This run uses the IHP SG13G2 PDK with a modified .lib file. The gates' delay, capacitance and power values were changed, so the results differ from those of the original IHP SG13G2. The other PDK files (.lef, .gds, wire RC) are unchanged.

--- src/rtl/regfile_access_controller.sv ---
// ============================================================================
// regfile_access_controller
// ----------------------------------------------------------------------------
// Arbiter and sequencer that sits in front of a two-read / one-write register
// array. The core pipeline and the debug module share the array's read and
// write selects. The block grants at most one requester per cycle and drives
// the array selects and store value for the granted requester. It samples
// the array read buses at the grant edge and returns the read data,
// registered, on a one-cycle response pulse in the following cycle.
//
// A debug halt mode (RUN/HALTED) locks the core out. A starvation counter
// forces a waiting debug request ahead of the core after STARVE_LIMIT
// consecutive refused cycles.
//
// Parameters
//   XLEN         : data width
//   SELECT_LEN   : register select width (select 0 means "no register")
//   STARVE_LIMIT : refused debug cycles before debug wins over core (1..15)
//
// Ports
//   clk, reset_n                     : clock (rising edge), async active-low reset
//   core_req_valid / core_req_ready  : core handshake (ready is combinational)
//   core_rs1, core_rs2               : core read selects
//   core_we, core_rd, core_wdata     : core write enable / select / data
//   core_resp_valid                  : one-cycle pulse, core read data valid
//   core_rs1_data, core_rs2_data     : registered core read data
//   dbg_req_valid / dbg_req_ready    : debug handshake (ready is combinational)
//   dbg_we, dbg_addr, dbg_wdata      : debug single-register access
//   dbg_resp_valid, dbg_rdata        : debug response pulse and data
//   dbg_halt_req, dbg_halted         : halt mode request and status
//   ra_store, ra_enable_a/b          : array write / read selects (0 = none)
//   ra_store_value                   : array write data
//   ra_a_bus, ra_b_bus               : array read buses (undriven when select is 0)
// ============================================================================
module regfile_access_controller #(
    parameter int XLEN         = 32,
    parameter int SELECT_LEN   = 5,
    parameter int STARVE_LIMIT = 4
) (
    input  logic                  clk,
    input  logic                  reset_n,

    input  logic                  core_req_valid,
    output logic                  core_req_ready,
    input  logic [SELECT_LEN-1:0] core_rs1,
    input  logic [SELECT_LEN-1:0] core_rs2,
    input  logic                  core_we,
    input  logic [SELECT_LEN-1:0] core_rd,
    input  logic [XLEN-1:0]       core_wdata,
    output logic                  core_resp_valid,
    output logic [XLEN-1:0]       core_rs1_data,
    output logic [XLEN-1:0]       core_rs2_data,

    input  logic                  dbg_req_valid,
    output logic                  dbg_req_ready,
    input  logic                  dbg_we,
    input  logic [SELECT_LEN-1:0] dbg_addr,
    input  logic [XLEN-1:0]       dbg_wdata,
    output logic                  dbg_resp_valid,
    output logic [XLEN-1:0]       dbg_rdata,
    input  logic                  dbg_halt_req,
    output logic                  dbg_halted,

    output logic [SELECT_LEN-1:0] ra_store,
    output logic [SELECT_LEN-1:0] ra_enable_a,
    output logic [SELECT_LEN-1:0] ra_enable_b,
    output logic [XLEN-1:0]       ra_store_value,
    input  logic [XLEN-1:0]       ra_a_bus,
    input  logic [XLEN-1:0]       ra_b_bus
);

    // ------------------------------------------------------------------------
    // Constants and types
    // ------------------------------------------------------------------------
    localparam logic [SELECT_LEN-1:0] SEL_NONE_C   = {SELECT_LEN{1'b0}};
    localparam logic [XLEN-1:0]       DATA_ZERO_C  = {XLEN{1'b0}};
    localparam logic [3:0]            STARVE_MAX_C = 4'(STARVE_LIMIT);

    typedef enum logic [0:0] {
        ST_RUN    = 1'b0,
        ST_HALTED = 1'b1
    } state_t;

    // ------------------------------------------------------------------------
    // Helpers
    // ------------------------------------------------------------------------

    // Select 0 addresses no register and the array leaves its bus undriven,
    // so the sampled value is forced to zero instead of propagating Z/X.
    function automatic logic [XLEN-1:0] mask_read(
        input logic [SELECT_LEN-1:0] sel,
        input logic [XLEN-1:0]       bus
    );
        logic [XLEN-1:0] result;
        if (sel == SEL_NONE_C) begin
            result = DATA_ZERO_C;
        end else begin
            result = bus;
        end
        return result;
    endfunction

    // Register 0 is not writable: a write aimed at it becomes "no write".
    function automatic logic [SELECT_LEN-1:0] store_sel(
        input logic                  we,
        input logic [SELECT_LEN-1:0] sel
    );
        logic [SELECT_LEN-1:0] result;
        if (we) begin
            result = sel;
        end else begin
            result = SEL_NONE_C;
        end
        return result;
    endfunction

    // ------------------------------------------------------------------------
    // State
    // ------------------------------------------------------------------------
    state_t                state_r;
    logic [3:0]            starve_cnt_r;

    logic                  gnt_core_s;
    logic                  gnt_dbg_s;
    logic [SELECT_LEN-1:0] sel_a_s;
    logic [SELECT_LEN-1:0] sel_b_s;
    logic [SELECT_LEN-1:0] sel_store_s;
    logic [XLEN-1:0]       store_value_s;
    logic                  starved_s;

    assign starved_s = (starve_cnt_r == STARVE_MAX_C);

    // Grant arbitration: at most one requester per cycle, none during reset.
    always_comb begin
        gnt_core_s = 1'b0;
        gnt_dbg_s  = 1'b0;
        if (!reset_n) begin
            gnt_core_s = 1'b0;
            gnt_dbg_s  = 1'b0;
        end else begin
            case (state_r)
                ST_HALTED: begin
                    // Core is locked out entirely while halted.
                    gnt_core_s = 1'b0;
                    gnt_dbg_s  = dbg_req_valid;
                end
                ST_RUN: begin
                    if (dbg_req_valid && starved_s) begin
                        gnt_dbg_s = 1'b1;
                    end else if (core_req_valid) begin
                        gnt_core_s = 1'b1;
                    end else if (dbg_req_valid) begin
                        gnt_dbg_s = 1'b1;
                    end else begin
                        gnt_core_s = 1'b0;
                        gnt_dbg_s  = 1'b0;
                    end
                end
                default: begin
                    gnt_core_s = 1'b0;
                    gnt_dbg_s  = 1'b0;
                end
            endcase
        end
    end

    // Array select / write-data mux for the granted requester.
    always_comb begin
        sel_a_s       = SEL_NONE_C;
        sel_b_s       = SEL_NONE_C;
        sel_store_s   = SEL_NONE_C;
        store_value_s = DATA_ZERO_C;
        if (gnt_core_s) begin
            sel_a_s       = core_rs1;
            sel_b_s       = core_rs2;
            sel_store_s   = store_sel(core_we, core_rd);
            store_value_s = core_wdata;
        end else if (gnt_dbg_s) begin
            // Debug accesses one register, through port A only.
            sel_a_s       = dbg_addr;
            sel_b_s       = SEL_NONE_C;
            sel_store_s   = store_sel(dbg_we, dbg_addr);
            store_value_s = dbg_wdata;
        end else begin
            sel_a_s       = SEL_NONE_C;
            sel_b_s       = SEL_NONE_C;
            sel_store_s   = SEL_NONE_C;
            store_value_s = DATA_ZERO_C;
        end
    end

    assign core_req_ready = gnt_core_s;
    assign dbg_req_ready  = gnt_dbg_s;
    assign ra_enable_a    = sel_a_s;
    assign ra_enable_b    = sel_b_s;
    assign ra_store       = sel_store_s;
    assign ra_store_value = store_value_s;

    // RUN/HALTED mode FSM with registered halted status.
    always_ff @(posedge clk or negedge reset_n) begin
        if (!reset_n) begin
            state_r    <= ST_RUN;
            dbg_halted <= 1'b0;
        end else begin
            case (state_r)
                ST_RUN: begin
                    if (dbg_halt_req) begin
                        state_r    <= ST_HALTED;
                        dbg_halted <= 1'b1;
                    end else begin
                        state_r    <= ST_RUN;
                        dbg_halted <= 1'b0;
                    end
                end
                ST_HALTED: begin
                    if (!dbg_halt_req) begin
                        state_r    <= ST_RUN;
                        dbg_halted <= 1'b0;
                    end else begin
                        state_r    <= ST_HALTED;
                        dbg_halted <= 1'b1;
                    end
                end
                default: begin
                    state_r    <= ST_RUN;
                    dbg_halted <= 1'b0;
                end
            endcase
        end
    end

    // Starvation counter: counts consecutive refused debug cycles, saturating.
    always_ff @(posedge clk or negedge reset_n) begin
        if (!reset_n) begin
            starve_cnt_r <= 4'd0;
        end else if (!dbg_req_valid || gnt_dbg_s) begin
            starve_cnt_r <= 4'd0;
        end else if (!starved_s) begin
            starve_cnt_r <= starve_cnt_r + 4'd1;
        end else begin
            starve_cnt_r <= starve_cnt_r;
        end
    end

    // Core response: sample buses at the grant edge, pulse valid one cycle later.
    always_ff @(posedge clk or negedge reset_n) begin
        if (!reset_n) begin
            core_resp_valid <= 1'b0;
            core_rs1_data   <= DATA_ZERO_C;
            core_rs2_data   <= DATA_ZERO_C;
        end else begin
            core_resp_valid <= gnt_core_s;
            if (gnt_core_s) begin
                // Buses still show pre-write contents here: read-before-write.
                core_rs1_data <= mask_read(sel_a_s, ra_a_bus);
                core_rs2_data <= mask_read(sel_b_s, ra_b_bus);
            end else begin
                core_rs1_data <= core_rs1_data;
                core_rs2_data <= core_rs2_data;
            end
        end
    end

    // Debug response: same one-cycle latency, data from port A.
    always_ff @(posedge clk or negedge reset_n) begin
        if (!reset_n) begin
            dbg_resp_valid <= 1'b0;
            dbg_rdata      <= DATA_ZERO_C;
        end else begin
            dbg_resp_valid <= gnt_dbg_s;
            if (gnt_dbg_s) begin
                dbg_rdata <= mask_read(sel_a_s, ra_a_bus);
            end else begin
                dbg_rdata <= dbg_rdata;
            end
        end
    end

endmodule

--- config.mk ---
export PLATFORM = ihp-sg13g2
export DESIGN_NAME = regfile_access_controller
export DESIGN_NICKNAME = d
export VERILOG_FILES = /design/src/rtl/regfile_access_controller.sv
export SDC_FILE = /design/constraint.sdc
export NUM_CORES = 1
export LEC_CHECK = 0
export ABC_AREA = 1
export BUFFER_PORTS_ARGS = -buffer_cell sg13g2_buf_2
export CAP_MARGIN = 0
export CORE_MARGIN = 18
export CORE_UTILIZATION = 46
export DETAILED_ROUTE_END_ITERATION = 7
export LIB_FILES = /design/modified/sg13g2_stdcell_typ_1p20V_25C.lib
export PLACE_DENSITY_LB_ADDON = 0.3
export SLEW_MARGIN = 20
export SYNTH_ARGS = -nofsm -noshare
export SYNTH_HDL_FRONTEND = slang
export SYNTH_SLANG_ARGS = --single-unit
--- constraint.sdc ---
create_clock -name clk -period 2.2 [get_ports clk]
set_clock_uncertainty 0.1 [all_clocks]
set_input_delay 0.66 -clock clk [delete_from_list [all_inputs] [get_ports clk]]
set_output_delay 0.66 -clock clk [all_outputs]
set_load 0.1 [all_outputs]
--- ihp-sg13g2_excerpts/config.mk ---
# From ihp-sg13g2/config.mk (excerpt)
# A value set with ?= is a default, which the design's own settings replace.
export DONT_USE_CELLS += \
sg13g2_lgcp_1 \
sg13g2_sighold \
sg13g2_slgcp_1 \
sg13g2_dfrbp_2
export MIN_ROUTING_LAYER    ?= Metal2
export MAX_ROUTING_LAYER    ?= Metal5
--- ihp-sg13g2_excerpts/tech.lef ---
# From ihp-sg13g2/lef/sg13g2_tech.lef (excerpt)
LAYER Metal1
  TYPE ROUTING ;
  DIRECTION HORIZONTAL ;
  PITCH 0.42 ;
  WIDTH 0.16 ;
END Metal1
LAYER Metal2
  TYPE ROUTING ;
  DIRECTION VERTICAL ;
  PITCH 0.48 ;
  WIDTH 0.20 ;
END Metal2
LAYER Metal3
  TYPE ROUTING ;
  DIRECTION HORIZONTAL ;
  PITCH 0.42 ;
  WIDTH 0.20 ;
END Metal3
LAYER Metal4
  TYPE ROUTING ;
  DIRECTION VERTICAL ;
  PITCH 0.48 ;
  WIDTH 0.20 ;
END Metal4
LAYER Metal5
  TYPE ROUTING ;
  DIRECTION HORIZONTAL ;
  PITCH 0.42 ;
  WIDTH 0.20 ;
END Metal5
# From ihp-sg13g2/lef/sg13g2_stdcell.lef (excerpt)
SITE CoreSite
  CLASS CORE ;
  SIZE 0.48 BY 3.78 ;
END CoreSite
--- ihp-sg13g2_excerpts/setRC.tcl ---
# From ihp-sg13g2/setRC.tcl (excerpt)
# kohm/um and pF/um, for estimates until the routed wires are extracted.
set_layer_rc -layer Metal2 -resistance 2.53519E-03 -capacitance 1.69121E-04
set_layer_rc -layer Metal3 -resistance 1.54329E-03 -capacitance 1.82832E-04
set_layer_rc -layer Metal4 -resistance 6.31424E-04 -capacitance 1.66454E-04
set_layer_rc -layer Metal5 -resistance 6.84051E-04 -capacitance 8.57431E-05
set_wire_rc -signal -resistance 2.07259E-03 -capacitance 1.73072E-04
set_wire_rc -clock -resistance 2.48603E-03 -capacitance 1.44812E-04
--- ihp-sg13g2_excerpts/modified/cells.lib ---
/* modified .lib (not the original values) */
/* An excerpt, not the whole library; the values are the modified ones that the flow read. It holds,
   for a selection of cell families, the type with the most instances after synthesis of the first
   run. It also covers part of the worst setup path after layout of the first run. Delay tables are
   given for some arcs of that path, cut to the rows and columns near its slews and loads. Where
   several tables fit an arc's edges, the slowest sets its delay; tables that set no delay on this
   path are left out. The other tables are samples, cut to their first index points. Everything else
   is left out. */
/* /design/modified/sg13g2_stdcell_typ_1p20V_25C.lib (modified) */
library (sg13g2_stdcell_typ_1p20V_25C) {
  delay_model : table_lookup;
  capacitive_load_unit (1,pf);
  leakage_power_unit : "1pW";
  time_unit : "1ns";
  voltage_unit : "1V";
  nom_voltage : 1.2;
  power_lut_template (POWER_7x7ds1) {
    variable_1 : input_transition_time;
    variable_2 : total_output_net_capacitance;
  }
  lu_table_template (TIMING_DELAY_7x7ds1) {
    variable_1 : input_net_transition;
    variable_2 : total_output_net_capacitance;
  }
  power_lut_template (passive_POWER_7x1ds1) {
    variable_1 : input_transition_time;
  }
  cell (sg13g2_a21oi_1) {
    area : 9.072;
    cell_leakage_power : 160.268;
    pin (Y) {
      direction : "output";
      function : "!((A1*A2)+B1)";
      max_capacitance : 0.3;
      timing () {
        related_pin : "A1";
        timing_sense : negative_unate;
        timing_type : combinational;
        cell_rise (TIMING_DELAY_7x7ds1) {
          index_1 ("0.0186, 0.0966, 0.174");
          index_2 ("0.001, 0.0234, 0.039");
          values ( \
            "0.055354, 0.21087, 0.317108", \
            "0.0857244, 0.249171, 0.35591", \
            "0.102349, 0.281373, 0.389471" \
          );
        }
      }
    }
    pin (A1) {
      direction : "input";
      capacitance : 0.00358656;
    }
    pin (A2) {
      direction : "input";
      capacitance : 0.00362889;
    }
    pin (B1) {
      direction : "input";
      capacitance : 0.00342517;
    }
  }
  cell (sg13g2_and2_1) {
    area : 9.072;
    cell_leakage_power : 236.689;
    pin (X) {
      direction : "output";
      function : "(A*B)";
      max_capacitance : 0.3;
      timing () {
        related_pin : "A";
        timing_sense : positive_unate;
        timing_type : combinational;
        cell_rise (TIMING_DELAY_7x7ds1) {
          index_1 ("0.0186, 0.0966");
          index_2 ("0.001, 0.0234");
          values ( \
            "0.0583418, 0.118872", \
            "0.0866687, 0.148056" \
          );
        }
      }
    }
    pin (A) {
      direction : "input";
      capacitance : 0.00216118;
    }
    pin (B) {
      direction : "input";
      capacitance : 0.0021557;
    }
  }
  cell (sg13g2_buf_1) {
    area : 7.2576;
    cell_leakage_power : 119.142;
    pin (X) {
      direction : "output";
      function : "A";
      max_capacitance : 0.3;
    }
    pin (A) {
      direction : "input";
      capacitance : 0.00237656;
    }
  }
  cell (sg13g2_buf_16) {
    area : 45.36;
    pin (X) {
      direction : "output";
      function : "A";
      max_capacitance : 4.8;
      timing () {
        related_pin : "A";
        timing_sense : positive_unate;
        timing_type : combinational;
        cell_rise (TIMING_DELAY_7x7ds1) {
          index_1 ("0.0186, 0.0966");
          index_2 ("0.001, 0.3744");
          values ( \
            "0.0447757, 0.103954", \
            "0.074888, 0.135021" \
          );
        }
      }
    }
    pin (A) {
      direction : "input";
      capacitance : 0.0179024;
    }
  }
  cell (sg13g2_buf_8) {
    area : 23.5872;
    pin (X) {
      direction : "output";
      function : "A";
      max_capacitance : 2.4;
      timing () {
        related_pin : "A";
        timing_sense : positive_unate;
        timing_type : combinational;
        cell_rise (TIMING_DELAY_7x7ds1) {
          index_1 ("0.0966, 0.174");
          index_2 ("0.001, 0.1872");
          values ( \
            "0.0749428, 0.134156", \
            "0.0946208, 0.155405" \
          );
        }
      }
    }
    pin (A) {
      direction : "input";
      capacitance : 0.00899407;
    }
  }
  cell (sg13g2_dfrbpq_1) {
    area : 48.9888;
    cell_leakage_power : 653.46;
    pin (Q) {
      direction : "output";
      function : "IQ";
      max_capacitance : 0.3;
      timing () {
        related_pin : "CLK";
        timing_sense : non_unate;
        timing_type : rising_edge;
        cell_rise (TIMING_DELAY_7x7ds1) {
          index_1 ("0.0186, 0.0966, 0.174");
          index_2 ("0.001, 0.0234");
          values ( \
            "0.171943, 0.243712", \
            "0.213271, 0.285672", \
            "0.241507, 0.313775" \
          );
        }
      }
    }
    pin (CLK) {
      direction : "input";
      capacitance : 0.00304665;
      internal_power () {
        rise_power (passive_POWER_7x1ds1) {
          index_1 ("0.0186, 0.0966, 0.174");
          values ( \
            "0.010384, 0.0100209, 0.0100457" \
          );
        }
      }
    }
    pin (D) {
      direction : "input";
      capacitance : 0.00156158;
    }
    pin (RESET_B) {
      direction : "input";
      capacitance : 0.00559533;
    }
    ff (IQ,IQN) {
      clear : "RESET_B'";
      clocked_on : "CLK";
      next_state : "D";
    }
  }
  cell (sg13g2_inv_1) {
    area : 5.4432;
    cell_leakage_power : 126.006;
    pin (Y) {
      direction : "output";
      function : "!(A)";
      max_capacitance : 0.3;
    }
    pin (A) {
      direction : "input";
      capacitance : 0.00306817;
    }
  }
  cell (sg13g2_inv_4) {
    area : 10.8864;
    pin (Y) {
      direction : "output";
      function : "!(A)";
      max_capacitance : 1.2;
      timing () {
        related_pin : "A";
        timing_sense : negative_unate;
        timing_type : combinational;
        cell_fall (TIMING_DELAY_7x7ds1) {
          index_1 ("0.0186, 0.0966, 0.174");
          index_2 ("0.001, 0.0936, 0.156");
          values ( \
            "0.020656, 0.0915852, 0.135818", \
            "0.040615, 0.14945, 0.197569", \
            "0.0507161, 0.192566, 0.249386" \
          );
        }
      }
    }
    pin (A) {
      direction : "input";
      capacitance : 0.0120066;
    }
  }
  cell (sg13g2_nand2_1) {
    area : 7.2576;
    cell_leakage_power : 163.304;
    pin (Y) {
      direction : "output";
      function : "!(A*B)";
      max_capacitance : 0.3;
      internal_power () {
        related_pin : "B";
        rise_power (POWER_7x7ds1) {
          index_1 ("0.0186, 0.0966");
          index_2 ("0.001, 0.0234, 0.039");
          values ( \
            "0.00153452, 0.00165058, 0.00163117", \
            "0.00141451, 0.0015435, 0.00154758" \
          );
        }
      }
    }
    pin (A) {
      direction : "input";
      capacitance : 0.00308795;
    }
    pin (B) {
      direction : "input";
      capacitance : 0.00318659;
    }
  }
  cell (sg13g2_nand2_2) {
    area : 10.8864;
    pin (Y) {
      direction : "output";
      function : "!(A*B)";
      max_capacitance : 0.6;
      timing () {
        related_pin : "A";
        timing_sense : negative_unate;
        timing_type : combinational;
        cell_fall (TIMING_DELAY_7x7ds1) {
          index_1 ("0.0966, 0.174, 0.3294");
          index_2 ("0.001, 0.0468, 0.078");
          values ( \
            "0.0442844, 0.154595, 0.215844", \
            "0.0550181, 0.187317, 0.252323", \
            "0.0694653, 0.238799, 0.314792" \
          );
        }
      }
    }
    pin (A) {
      direction : "input";
      capacitance : 0.00598303;
    }
    pin (B) {
      direction : "input";
      capacitance : 0.00611305;
    }
  }
  cell (sg13g2_nor2_1) {
    area : 7.2576;
    cell_leakage_power : 87.0697;
    pin (Y) {
      direction : "output";
      function : "!(A+B)";
      max_capacitance : 0.3;
    }
    pin (A) {
      direction : "input";
      capacitance : 0.00285824;
    }
    pin (B) {
      direction : "input";
      capacitance : 0.00274392;
    }
  }
  cell (sg13g2_nor3_2) {
    area : 16.3296;
    pin (Y) {
      direction : "output";
      function : "!(A+B+C)";
      max_capacitance : 0.6;
      timing () {
        related_pin : "B";
        timing_sense : negative_unate;
        timing_type : combinational;
        cell_rise (TIMING_DELAY_7x7ds1) {
          index_1 ("0.0186, 0.0966");
          index_2 ("0.001, 0.0468, 0.078");
          values ( \
            "0.0744021, 0.309804, 0.467642", \
            "0.10263, 0.343261, 0.501722" \
          );
        }
      }
    }
    pin (A) {
      direction : "input";
      capacitance : 0.00541411;
    }
    pin (B) {
      direction : "input";
      capacitance : 0.00540669;
    }
    pin (C) {
      direction : "input";
      capacitance : 0.00523754;
    }
  }
  cell (sg13g2_o21ai_1) {
    area : 9.072;
    cell_leakage_power : 197.558;
    pin (Y) {
      direction : "output";
      function : "!((A1+A2)*B1)";
      max_capacitance : 0.3;
      timing () {
        related_pin : "B1";
        timing_sense : negative_unate;
        timing_type : combinational;
        when : "(!A1 * A2)";
        cell_rise (TIMING_DELAY_7x7ds1) {
          index_1 ("0.0186, 0.0966, 0.174");
          index_2 ("0.001, 0.0234, 0.039");
          values ( \
            "0.0249007, 0.0986698, 0.148343", \
            "0.0474924, 0.139893, 0.190647", \
            "0.0593867, 0.174278, 0.229188" \
          );
        }
      }
      internal_power () {
        related_pin : "B1";
        rise_power (POWER_7x7ds1) {
          index_1 ("0.0186, 0.0966");
          index_2 ("0.001, 0.0234, 0.039");
          values ( \
            "0.00127734, 0.0016647, 0.00165895", \
            "0.00116167, 0.00148667, 0.00151607" \
          );
        }
      }
    }
    pin (A1) {
      direction : "input";
      capacitance : 0.00394471;
    }
    pin (A2) {
      direction : "input";
      capacitance : 0.0039085;
    }
    pin (B1) {
      direction : "input";
      capacitance : 0.00375527;
    }
  }
}
The following results are with the modified .lib, not the original.
# Yosys cells after proc, flatten, opt, wreduce, memory -nomap -nowiden
# Cells that the tools add are included.
# word_totals
regBits,103
input_bits,155
word_cells,39
# op_classes
n_addsub,1
n_eq_ne,2
n_mux,23
n_bitwise,1
n_reduce_logical,5
# ops
op,n
two-way mux 32 bit,4
two-way mux 5 bit,7
logical NOT 5 bit,2
two-way mux 1 bit,8
two-way mux 4 bit,2
adder 4 x 1 -> 4 bit (second input constant),1
== test 4 x 3 -> 1 bit (second input constant),1
one-hot mux 1 bit (2 select lines),2
!= test 2 x 1 -> 1 bit (second input constant),1
logical AND 1 bit,1
logical NOT 1 bit,1
logical OR 1 bit,1
inverter 1 bit,1

# Longest topological paths before layout
# Gate-level depths: netlist of the first run.
# depth
ltp_word,9
mapped_depth,15

# Worst setup path before layout of the first run
# Ideal clock, no wire load.
# synth_timing
kind,in2out
startpoint,in reset_n
endpoint,out ra_store_value[10]
arrival_time_ns,1.868
setup_slack_ns,-0.428
stages,6
cell_sequence,and2_1 -> buf_1 -> nand2_2 -> buf_1 -> buf_1 -> o21ai_1
# synth_between
elab_chain_cells,3
elab_cells_between_ends,4
# synth_rtl
item,line_no,text
"start, declared",41,"input logic reset_n,"
two-way mux 1 bit,137,if (!reset_n) begin
two-way mux 32 bit,178,end else if (gnt_dbg_s) begin
two-way mux 32 bit *,173,if (gnt_core_s) begin
"end, declared",67,"output logic [XLEN-1:0] ra_store_value,"
# Mark *: on every way between the ends. The rest lies on a longest branch, timed or not.

# Final worst setup path of the first run
# layout_timing
startpoint,in reset_n
endpoint,out ra_store_value[24]
# Same word-level chain as after synthesis.

# Cells and area after synthesis of the first run, for the excerpt's cell types
# synth_cells_by_type
lib_cell,n,total_area_um2
nand2_1,204,1480.6
dfrbpq_1,103,5045.8
inv_1,72,391.9
o21ai_1,69,626.0
buf_1,20,145.2
buf_8,8,188.7
nor2_1,6,43.5
nand2_2,5,54.4
a21oi_1,2,18.1
nor3_2,1,16.3
inv_4,1,10.9
and2_1,1,9.1
other types (10),101,950.7
total,593,8981.3

# Slew, load and delay along the final worst setup path of the first run
# Extracted parasitics: loads include the wires, and delays are computed at the effective capacitance, not at the whole load.
# layout_launch
kind,in2out
input_arrival_ns,0.6600
# layout_arcs
lib_cell,pins,edges,wire_delay_in_ns,in_slew_ns,fanout,output_load_pF,cell_delay_ns,t_out_ns
buf_16,A -> X,rise -> rise,0.0004,0.0009,3,0.0315,0.0425,0.7030
inv_4,A -> Y,rise -> fall,0.0014,0.0166,1,0.0078,0.0253,0.7296
nor3_2,B -> Y,fall -> rise,0.0001,0.0151,2,0.0104,0.1212,0.8509
nand2_2,A -> Y,rise -> fall,0.0001,0.1147,2,0.0292,0.1176,0.9686
inv_8,A -> Y,fall -> rise,0.0003,0.1003,7,0.0573,0.0759,1.0448
buf_16,A -> X,rise -> rise,0.0008,0.0616,5,0.0537,0.0695,1.1152
buf_1,A -> X,rise -> rise,0.0000,0.0227,2,0.0080,0.0577,1.1729
nand2_1,A -> Y,rise -> fall,0.0000,0.0332,1,0.0059,0.0508,1.2238
o21ai_1,B1 -> Y,fall -> rise,0.0000,0.0423,1,0.0099,0.0633,1.2871
buf_8,A -> X,rise -> rise,0.0001,0.1222,1,0.1093,0.1144,1.4015
# layout_capture
arrival_time_ns,1.4043
required_time_ns,1.4400
setup_slack_ns,0.0357

The following results are with the modified .lib, not the original.
==> impl_metrics.toml, run 1 <==
[outcome]
status = "finished, violations left"
violations = "fanout limit"

[routing]
vias = 5283
routed_via_density = 5.358
first_pass_iters = 4
drtIter0Drc = 342
ant_nets = 0
drc_errors = 0
wl_per_cell_um = 27.40
wirelength_um = 27020

[final_layout]
drive_gt1_share_pct = 38.44
fin_nets = 1134
area_growth_pct = 55.17
diodes = 0
postLayoutCellArea_mm2 = 0.01394

[clock_network]
clk_pin_slew_worst_paths_ns = 0.02
cts_tree = "done"
clock-root-buffer = "buf_8"
cts_made_buffers = 17
cts_hold_buf = 0
cts_sinks = 103
clock_latency_ns = 0.23
cts_htree_levels = 4
clockBufferDepth = 2

[critical_path]
cp_cell_sequence = "buf_16, inv_4, nor3_2, nand2_2, inv_8, buf_16, buf_1, nand2_1, o21ai_1, buf_8"
path_class = "in -> out"
cpMostUsedCell = "buf_16"
reg2regPathDepth = 13
endpoint_kind = "output pin"
required_ns = 1.44
r2r_start = "starve_cnt_r[0]$_DFFE_PN0P_"
critPathLaunchType = "input pin"
worstPathMaxFanout = 7
critPathArrivalTime_ns = 1.40
cp_slowest_stage_delay_ns = 0.12
critPathSlowestCell = "nor3_2"
reg2reg_to = "core_rs2_data[17]$_DFFE_PN0P_"
r2r_slack_ns = 0.45

[yosys]
synthTopCellsByArea = "dfrbpq_1 (56%), nand2_1 (16%), nand3_1 (8.1%)"
netlist_instances = 593
synth_top_area_share_pct = 56.18
synth_seq_area_share_pct = 56.18
yosysWarningCount = 1
avgSynthCellArea_um2 = 15.15
netlist_area_mm2 = 0.008981
syn_nets = 748
synth_top_cell_by_area = "dfrbpq_1"
ys_ff_latch = 103
ys_types = 22

[power_and_ir_drop]
p_leak_uw = 0.5610
vdd_ir_drop_max_mv = 11.91
finalPower_uw = 6156
power.density_mw_per_mm2 = 441.8

[timing]
setup_viol = 0
tightest_slew_ns = 0.2252
rsz0062_at_grt = "yes"
fin_hold_ws_ns = 0.2056
min_period_over_period_pct = 98.38
fin_ws_ns = 0.03567
finalHoldViolCount = 0
fmaxAchievable_ghz = 0.4620
period_minus_slack_ns = 2.164
setup_tns_ns = 0
drv_slew = 0
slew_headroom_pct = 91.02
drv_fanout = 1

[global_routing]
metal4_usage_pct = 0.5587
grt-busiest-layer = "Metal2"
gr-usage-metal3_pct = 17.97
grt_pass1_wl_um = 39580
antenna_found_initial = 0
grtUsagemetal2_pct = 28.46
grt_pass1_vias = 5417
grtUsageTotal_pct = 11.42
grt_max_degree = 17
grt-ovfl-total = 0

[floorplanning]
initial_utilization_pct = 47.41
die_x_um = 175.7
rows = 36
core_area_mm2 = 0.01894
dieArea_mm2 = 0.03088
nWellTaps = 0
die-height_um = 175.7
ios = 303

[placement]
gp_congestion = 0.6330
dp_hpwl_um = 22740
placed_area_mm2 = 0.01290
place_ws_ns = -0.05676
numPortBuffers = 302

[hold_path]
min_to = "core_rs1_data[8]$_DFFE_PN0P_"
min_from = "core_rs1_data[8]$_DFFE_PN0P_"
hp-class = "reg -> reg"
min_path_cells = 2

[run]
drv_cap = 0
## layer usage
layer,up-vias,wire length (um)
Metal3,134,12050
Metal5,-,0
Metal4,0,954
Metal1,2721,-
Metal2,2428,14010
## cells in the final DEF, fill, tap and decap left out, types with 4 or more instances in the layout
| cell | Yosys | routed |
|---|---|---|
| buf_2 | 7 | 260 |
| buf_1 | 20 | 76 |
| nor2_1 | 6 | 5 |
| o21ai_1 | 69 | 69 |
| nand3_1 | 80 | 80 |
| nand2_2 | 5 | 19 |
| buf_8 | 8 | 58 |
| inv_2 | 2 | 4 |
| inv_1 | 72 | 77 |
| dfrbpq_1 | 103 | 103 |
| buf_16 | 0 | 19 |
| nand2_1 | 204 | 190 |
| buf_4 | 3 | 9 |
## worst max path at each step
stage / start / endpoint / slack (ns) / cells after the start
global route: reset_n / ra_store_value[24] / -0.01 / 10
detailed placement: reset_n / ra_enable_b[4] / -0.06 / 9
global placement: reset_n / ra_store_value[1] / -0.02 / 10
floorplan: reset_n / ra_store_value[10] / -0.30 / 6
CTS: core_req_valid / ra_store_value[7] / 0.002 / 10
finish: reset_n / ra_store_value[24] / 0.04 / 10
## final cells by class
cell class	instances	area [um2]
Clock buffer	17	749.3
Fill cell	815	5006
Sequential cell	103	5046
Timing Repair Buffer	405	4521
Multi-Input combinational cell	376	3114
Inverter	76	457.2
Clock inverter	9	48.99
## sequential cells by signal, indices dropped and copies added, names as in the netlist
register	cells
dbg_resp_valid	1
starve_cnt_r	4
dbg_rdata	32
core_rs2_data	32
state_r	1
core_resp_valid	1
core_rs1_data	32
## power by group
group          switching [uW]  internal [uW]
Clock                     571            748
Sequential                111           2750
Combinational            1630            347
Total                    2310           3840
## stage by stage
stage                     util (%)  instances
after CTS                    72.63        983
after floorplan                  -        593
final                        73.57        986
after global routing         73.57        986
after detailed placement     68.12        953
after global placement       68.12        953
## cells by family (layout without fill, tap and decap cells)
family,Yosys count,after routing,synth area share (%)
flip-flops,103,103,56.18
buffers and inverters,114,507,9.758
AO/OA/AOI/OAI,71,71,7.172
AND/OR/NAND/NOR,305,305,26.89
## synthesized netlist by cell type (all sizes together)
library cell,number
nand2,209
dfrbpq,103
nand3,80
inv,76
o21ai,69
buf,38
nor2,8
nor3,3
a21oi,2
nor2b,2
and2,1
nand2b,1
nand4,1
## repair_timing
action / 4_1_cts / 5_1_grt
pin swaps: 2 / 4
resized for setup: 4 / 25
setup endpoints to repair: 36 / 43
setup buffers: 4 / 4
## critical path, delay by kind of cell
family                 cells  cell delay [ns]
AO/OA/AOI/OAI              1             0.06
buffers and inverters      6             0.39
AND/OR/NAND/NOR            3             0.29
Power figures use the tool's default switching activity.
==> run 2, diff against run 1 <==
- CORE_MARGIN: 18 -> not set
The following results are with the modified .lib, not the original.
==> run 2 against run 1 <==
Design area is essentially flat. Cell count shrank 0.51%. Sequential power is essentially flat. Total power is essentially flat. Critical endpoint is now ra_store_value[22]. Critical path type unchanged. The run ends with fanout limit, setup timing unresolved.
==> impl_metrics.toml, run 2 (synthesis results as in run 1) <==
[critical_path]
critPathLaunchType = "input pin"
crit_family = "buffers and inverters"
cp_cell_sequence = "buf_16, inv_8, nor3_2, nand2_2, inv_8, buf_8, buf_2, nand2_1, o21ai_1, buf_8"
path_class = "in -> out"
required_ns = 1.44
reg2regPathDepth = 13
cp_slowest_stage_delay_ns = 0.12
endpoint_kind = "output pin"
critPathSlowestCell = "nor3_2"
path_buf_inv = 6
cp.depth = 10
worstPathMaxFanout = 8
r2r_slack_ns = 0.56
critPathArrivalTime_ns = 1.45

[outcome]
violations = "fanout limit, setup timing"
status = "finished, violations left"

[final_layout]
layout_common_cells = "buf_2 (261), nand2_1 (186), dfrbpq_1 (103)"
reg_top3 = "core_rs1_data x32, core_rs2_data x32, dbg_rdata x32"
area_growth_pct = 55.13
drive_gt1_share_pct = 38.84
nFillCells = 838
final_common_cell = "buf_2"
diodes = 0
fin_nets = 1129

[clock_network]
cts_sinks = 103
clk_pin_slew_worst_paths_ns = 0.02
clock_latency_ns = 0.23
cts_made_buffers = 17
cts_htree_levels = 4
clockBufferDepth = 2
cts_tree = "done"
clock-root-buffer = "buf_8"

[timing]
fin_ws_ns = -0.006770
fmaxAchievable_ghz = 0.4532
min_period_over_period_pct = 100.3
finalHoldViolCount = 0
slew_headroom_pct = 91.14
drv_fanout = 1
period_minus_slack_ns = 2.207
setup_tns_ns = -0.006770
drv_slew = 0
setup_viol = 1
tightest_slew_ns = 0.2221
rsz0062_at_grt = "yes"

[routing]
routed-wl-metal4_um = 893
routed_via_density = 5.315
wl_per_cell_um = 27.63
vias = 5214
first_pass_iters = 4
ant_nets = 0
drtIter0Drc = 306
metal2Wirelength_um = 14190
drc_errors = 0
wirelength_um = 27110
dr_wl_metal3_um = 12010

[placement]
place_ws_ns = -0.03230
gp_congestion = 0.6587
dp_hpwl_um = 22320
numPortBuffers = 302

[hold_path]
min_path_cells = 2
hp-class = "reg -> reg"

[floorplanning]
rows = 36
dieArea_mm2 = 0.03053
die_x_um = 174.7
nWellTaps = 0
initial_utilization_pct = 47.41
die-height_um = 174.7
ios = 303
core_area_mm2 = 0.01894

[power_and_ir_drop]
power.density_mw_per_mm2 = 442.3
vdd_ir_drop_max_mv = 6.617
p_leak_uw = 0.5611

[global_routing]
antenna_found_initial = 0
grt-ovfl-total = 0
grt_pass1_vias = 5435
grtUsageTotal_pct = 11.65
grt_max_degree = 17
grt_pass1_wl_um = 39820

[run]
drv_cap = 0
==> run 2: cell types whose count changed in the layout (fill, tap and decap cells not counted), moves of 3 or more <==
| cell | previous run | this run |
|---|---|---|
| buf_4 | 9 | 5 |
| nand2_1 | 190 | 186 |
| nand2_2 | 19 | 23 |
| buf_1 | 76 | 73 |
==> run 2: path summary, 6_finish.rpt <==
check	from	to
worst min register to register	core_rs1_data[19]$_DFFE_PN0P_	core_rs1_data[19]$_DFFE_PN0P_
max in group asynchronous	reset_n	core_rs1_data[16]$_DFFE_PN0P_
min in group asynchronous	reset_n	core_rs1_data[23]$_DFFE_PN0P_
worst min-delay path	core_rs1_data[19]$_DFFE_PN0P_	core_rs1_data[19]$_DFFE_PN0P_
worst max-delay path	reset_n	ra_store_value[22]
worst max register to register	starve_cnt_r[0]$_DFFE_PN0P_	core_rs1_data[12]$_DFFE_PN0P_
==> run 2: final cells by class <==
class,count,area [um2],area share [%]
sequential,103,5046,36.22
inverter,76,464.5,3.334
timing repair buffer,400,4496,32.27
clock buffer,17,749.3,5.378
clock inverter,9,48.99,0.3516
multi-input combinational,376,3128,22.45
==> run 2: what timing repair did <==
| item | 4_1_cts | 5_1_grt |
|---|---|---|
| setup buffers | 4 | 2 |
| endpoints found under the hold margin | 0 | 0 |
| cloned | 0 | 0 |
| pin swaps | 2 | 2 |
| hold buffers | 0 | 0 |
| setup endpoints to repair | 25 | 37 |
| resized for setup | 5 | 29 |
==> run 2: worst reg2reg max path: cells and delay by family (launching register included) <==
family,cells,stage delay [ns]
buffers and inverters,5,0.46
DFF,1,0.21
and+or+nand+nor,8,0.74
==> run 2: metal layers <==
metal / up-vias / global-route usage (%) / part of all wire (%)
Metal5: - / 0 / 0.044
Metal1: 2710 / - / -
Metal2: 2358 / 28.98 / 52
Metal4: 2 / 0.3411 / 3.3
Metal3: 144 / 18.48 / 44
==> run 2: per-stage QoR <==
stage	cell area [um2]	total power, uW	util, %	instances	hold WS, ns
finish	13930	6162	73.55	981	0.2067
global route	13930	6356	73.55	981	0.2155
CTS	13680	6174	72.21	979	0.2081
detailed placement	12830	4831	67.75	949	0.1999
global placement	12830	4801	67.75	949	0.1964
floorplan	9168	4348	-	593	0.1923
==> run 2: where the power goes <==
group          internal, uW  switching [uW]
clock network           748             579
registers              2750             110
logic                   345            1630
total                  3840            2320
==> run 3, diff against run 2 <==
- ABC_AREA: 1 -> not set
- CORE_UTILIZATION: 46 -> 47
- MAX_ROUTING_LAYER: not set -> Metal4
The following results are with the modified .lib, not the original.
==> run 3 against run 2 <==
The flow still finishes with violations (fanout limit, setup timing). Via count grew 8.6%. Die area up 3.4%. First-iteration DRC count decreased by 11%. Total power is 3.3% lower. Register-to-register slack gained 0.05 ns. Combinational power decreased by 9%. Highest routed layer is now Metal4.
==> impl_metrics.toml, run 3 <==
[timing]
drv_fanout = 1
fin_ws_ns = -0.03040
finalHoldViolCount = 0
drv_slew = 0
slew_headroom_pct = 87.92
rsz0062_at_grt = "yes"
fin_hold_ws_ns = 0.2100
tightest_slew_ns = 0.3029
fmaxAchievable_ghz = 0.4484
min_period_over_period_pct = 101.4
period_minus_slack_ns = 2.230
setup_viol = 20

[yosys]
ys.flop_type = "dfrbpq_1"
yosysWarningCount = 1
netlist_area_mm2 = 0.009573
synth_top_area_share_pct = 52.71
synthTopCellsByArea = "dfrbpq_1 (53%), o21ai_1 (19%), nand3_1 (6.8%)"
synth_top_cell_by_area = "dfrbpq_1"
netlist_instances = 617
ys_ff_latch = 103
synth_most_common_cell = "o21ai_1"
synth_common_cells = "o21ai_1 (203), dfrbpq_1 (103), inv_1 (102)"
synth_seq_area_share_pct = 52.71
syn_nets = 772
avgSynthCellArea_um2 = 15.52
ys_types = 28

[final_layout]
drive_gt1_share_pct = 36.86
area_growth_pct = 49.77
final_common_cell = "buf_2"
diodes = 0
postLayoutCellArea_mm2 = 0.01434
fin_nets = 1149
reg_top3 = "core_rs1_data x32, core_rs2_data x32, dbg_rdata x32"
instances_no_fill = 1001
layout_common_cells = "buf_2 (268), o21ai_1 (203), inv_1 (111)"

[placement]
placed_area_mm2 = 0.01335
post-place-cells = 968
numPortBuffers = 302
gp_congestion = 0.8120
dp_hpwl_um = 23910

[power_and_ir_drop]
p_sw_share_pct = 36.71
vdd_ir_drop_max_mv = 5.305
p_switching_uw = 2187
p_clk_share_pct = 22.3
finalPower_uw = 5958
p_int_uw = 3770
p_comb_share_pct = 30.4
p_leak_uw = 0.5783
power.density_mw_per_mm2 = 415.6
p_seq_share_pct = 47.3

[floorplanning]
ios = 303
core_area_mm2 = 0.01987
dieArea_mm2 = 0.03158
die-height_um = 177.7
rows = 37
nWellTaps = 0
die_x_um = 177.7
initial_utilization_pct = 48.17

[critical_path]
worstPathMaxFanout = 7
crit_family = "simple AND/OR/NAND/NOR gates"
cp_slowest_stage_delay_ns = 0.16
cp-startpoint = "core_req_valid"
critPathArrivalTime_ns = 1.47
r2r_start = "starve_cnt_r[1]$_DFFE_PN0P_"
reg2regPathDepth = 9
critPathSlowestCell = "o21ai_1"
path_buf_inv = 4
critPathLaunchType = "input pin"
required_ns = 1.44
endpoint_kind = "output pin"
cpMostUsedCell = "buf_8"
reg2reg_to = "dbg_rdata[18]$_DFFE_PN0P_"
path_class = "in -> out"
r2r_slack_ns = 0.61
cp_cell_sequence = "buf_8, nor2b_2, and2_1, nand2_2, buf_8, buf_1, o21ai_1, buf_8"

[clock_network]
clock-root-buffer = "buf_8"
clockBufferDepth = 2
cts_htree_levels = 4
cts_made_buffers = 17
clk_pin_slew_worst_paths_ns = 0.02
cts_sinks = 103
cts_tree = "done"
clock_latency_ns = 0.23
cts_hold_buf = 0

[global_routing]
grtUsageTotal_pct = 16.49
grt-ovfl-total = 0
grt_pass1_wl_um = 41980
antenna_found_initial = 0
grt_pass1_vias = 5886
grt_max_degree = 17

[hold_path]
min_to = "core_rs2_data[28]$_DFFE_PN0P_"
min_from = "core_rs2_data[28]$_DFFE_PN0P_"
min_path_cells = 2
hp-class = "reg -> reg"

[outcome]
status = "finished, violations left"
violations = "fanout limit, setup timing"

[routing]
first_pass_iters = 4
drtIter0Drc = 271
drc_errors = 0
routed_via_density = 5.657
wl_per_cell_um = 28.65
wirelength_um = 28680
vias = 5663
ant_nets = 0

[run]
drv_cap = 0
## run 3: cell count changes in the layout (fill, tap and decap cells not counted), moves of 5 or more
cell / change
nand2_1: -177
o21ai_1: +134
nand4_1: +36
inv_1: +34
nand2_2: -21
nand3_1: -8
buf_2: +7
and2_2: +5
## run 3: worst max path at each step
stage / to / cells after the start / slack (ns)
5_1_grt: ra_store_value[23] / 8 / -0.07
6_report: ra_store_value[23] / 8 / -0.03
3_5_place_dp: ra_store_value[24] / 7 / -0.04
4_1_cts: ra_store_value[0] / 8 / -0.004
2_1_floorplan: ra_enable_a[0] / 7 / -0.40
3_3_place_gp: ra_store_value[29] / 7 / 0.01
## run 3: worst register-to-register path, stage delays in order, from the launching register on
cell	delay [ns]
dfrbpq_1	0.24
or2_1	0.14
o21ai_1	0.14
buf_2	0.14
nand2_2	0.09
inv_4	0.08
buf_1	0.13
buf_1	0.15
buf_1	0.17
o21ai_1	0.08
## run 3: kinds of logic (layout without fill, tap and decap cells)
family | Yosys count | in the layout | synth area share (%)
xor gates and xnor gates | 3 | 3 | 0.4549
DFF | 103 | 103 | 52.71
AOI/OAI and AO/OA | 205 | 205 | 19.54
and+or+nand+nor | 144 | 144 | 14.50
buffers and inverters | 162 | 546 | 12.79
## run 3: per-layer routing
layer | share of wire (%) | track usage, % | vias up | routed length (um)
Metal2 | 51 | 28.58 | 2613 | 14590
Metal5 | 0 | - | - | 0
Metal3 | 47 | 19.92 | 119 | 13420
Metal4 | 2.3 | 0 | 0 | 674
Metal1 | - | - | 2931 | -
## run 3: area by class of cell
type                            instances  area [um2]
Clock buffer                           17       749.3
Fill cell                             943        5534
Multi-Input combinational cell        352        3315
Sequential cell                       103        5046
Inverter                              104       573.4
Clock inverter                          9       48.99
Timing Repair Buffer                  416        4605
## run 3: stage by stage
stage | TNS, ns | setup WS, ns | util, %
2_1_floorplan | -17.27 | -0.4029 | -
3_3_place_gp | 0 | 0.01131 | 67.17
3_5_place_dp | -0.1186 | -0.03983 | 67.17
4_1_cts | -0.01745 | -0.004264 | 71.22
5_1_grt | -1.945 | -0.07149 | 72.15
6_report | -0.1651 | -0.03040 | 72.15
## run 3: repair_timing
| item | in CTS | in global routing |
|---|---|---|
| resized for setup | 2 | 16 |
| setup endpoints to repair | 9 | 37 |
| pin swaps | 3 | 9 |
| setup buffers | 0 | 7 |
## run 3: power by group through the flow
stage               Sequential (uW)  Clock [uW]  Combinational, uW
detailed placement             2830           0               1800
global placement               2830           0               1790
finish                         2820        1330               1810
CTS                            2820        1360               1810
floorplan                      3780           0                386
global route                   2840        1420               1890
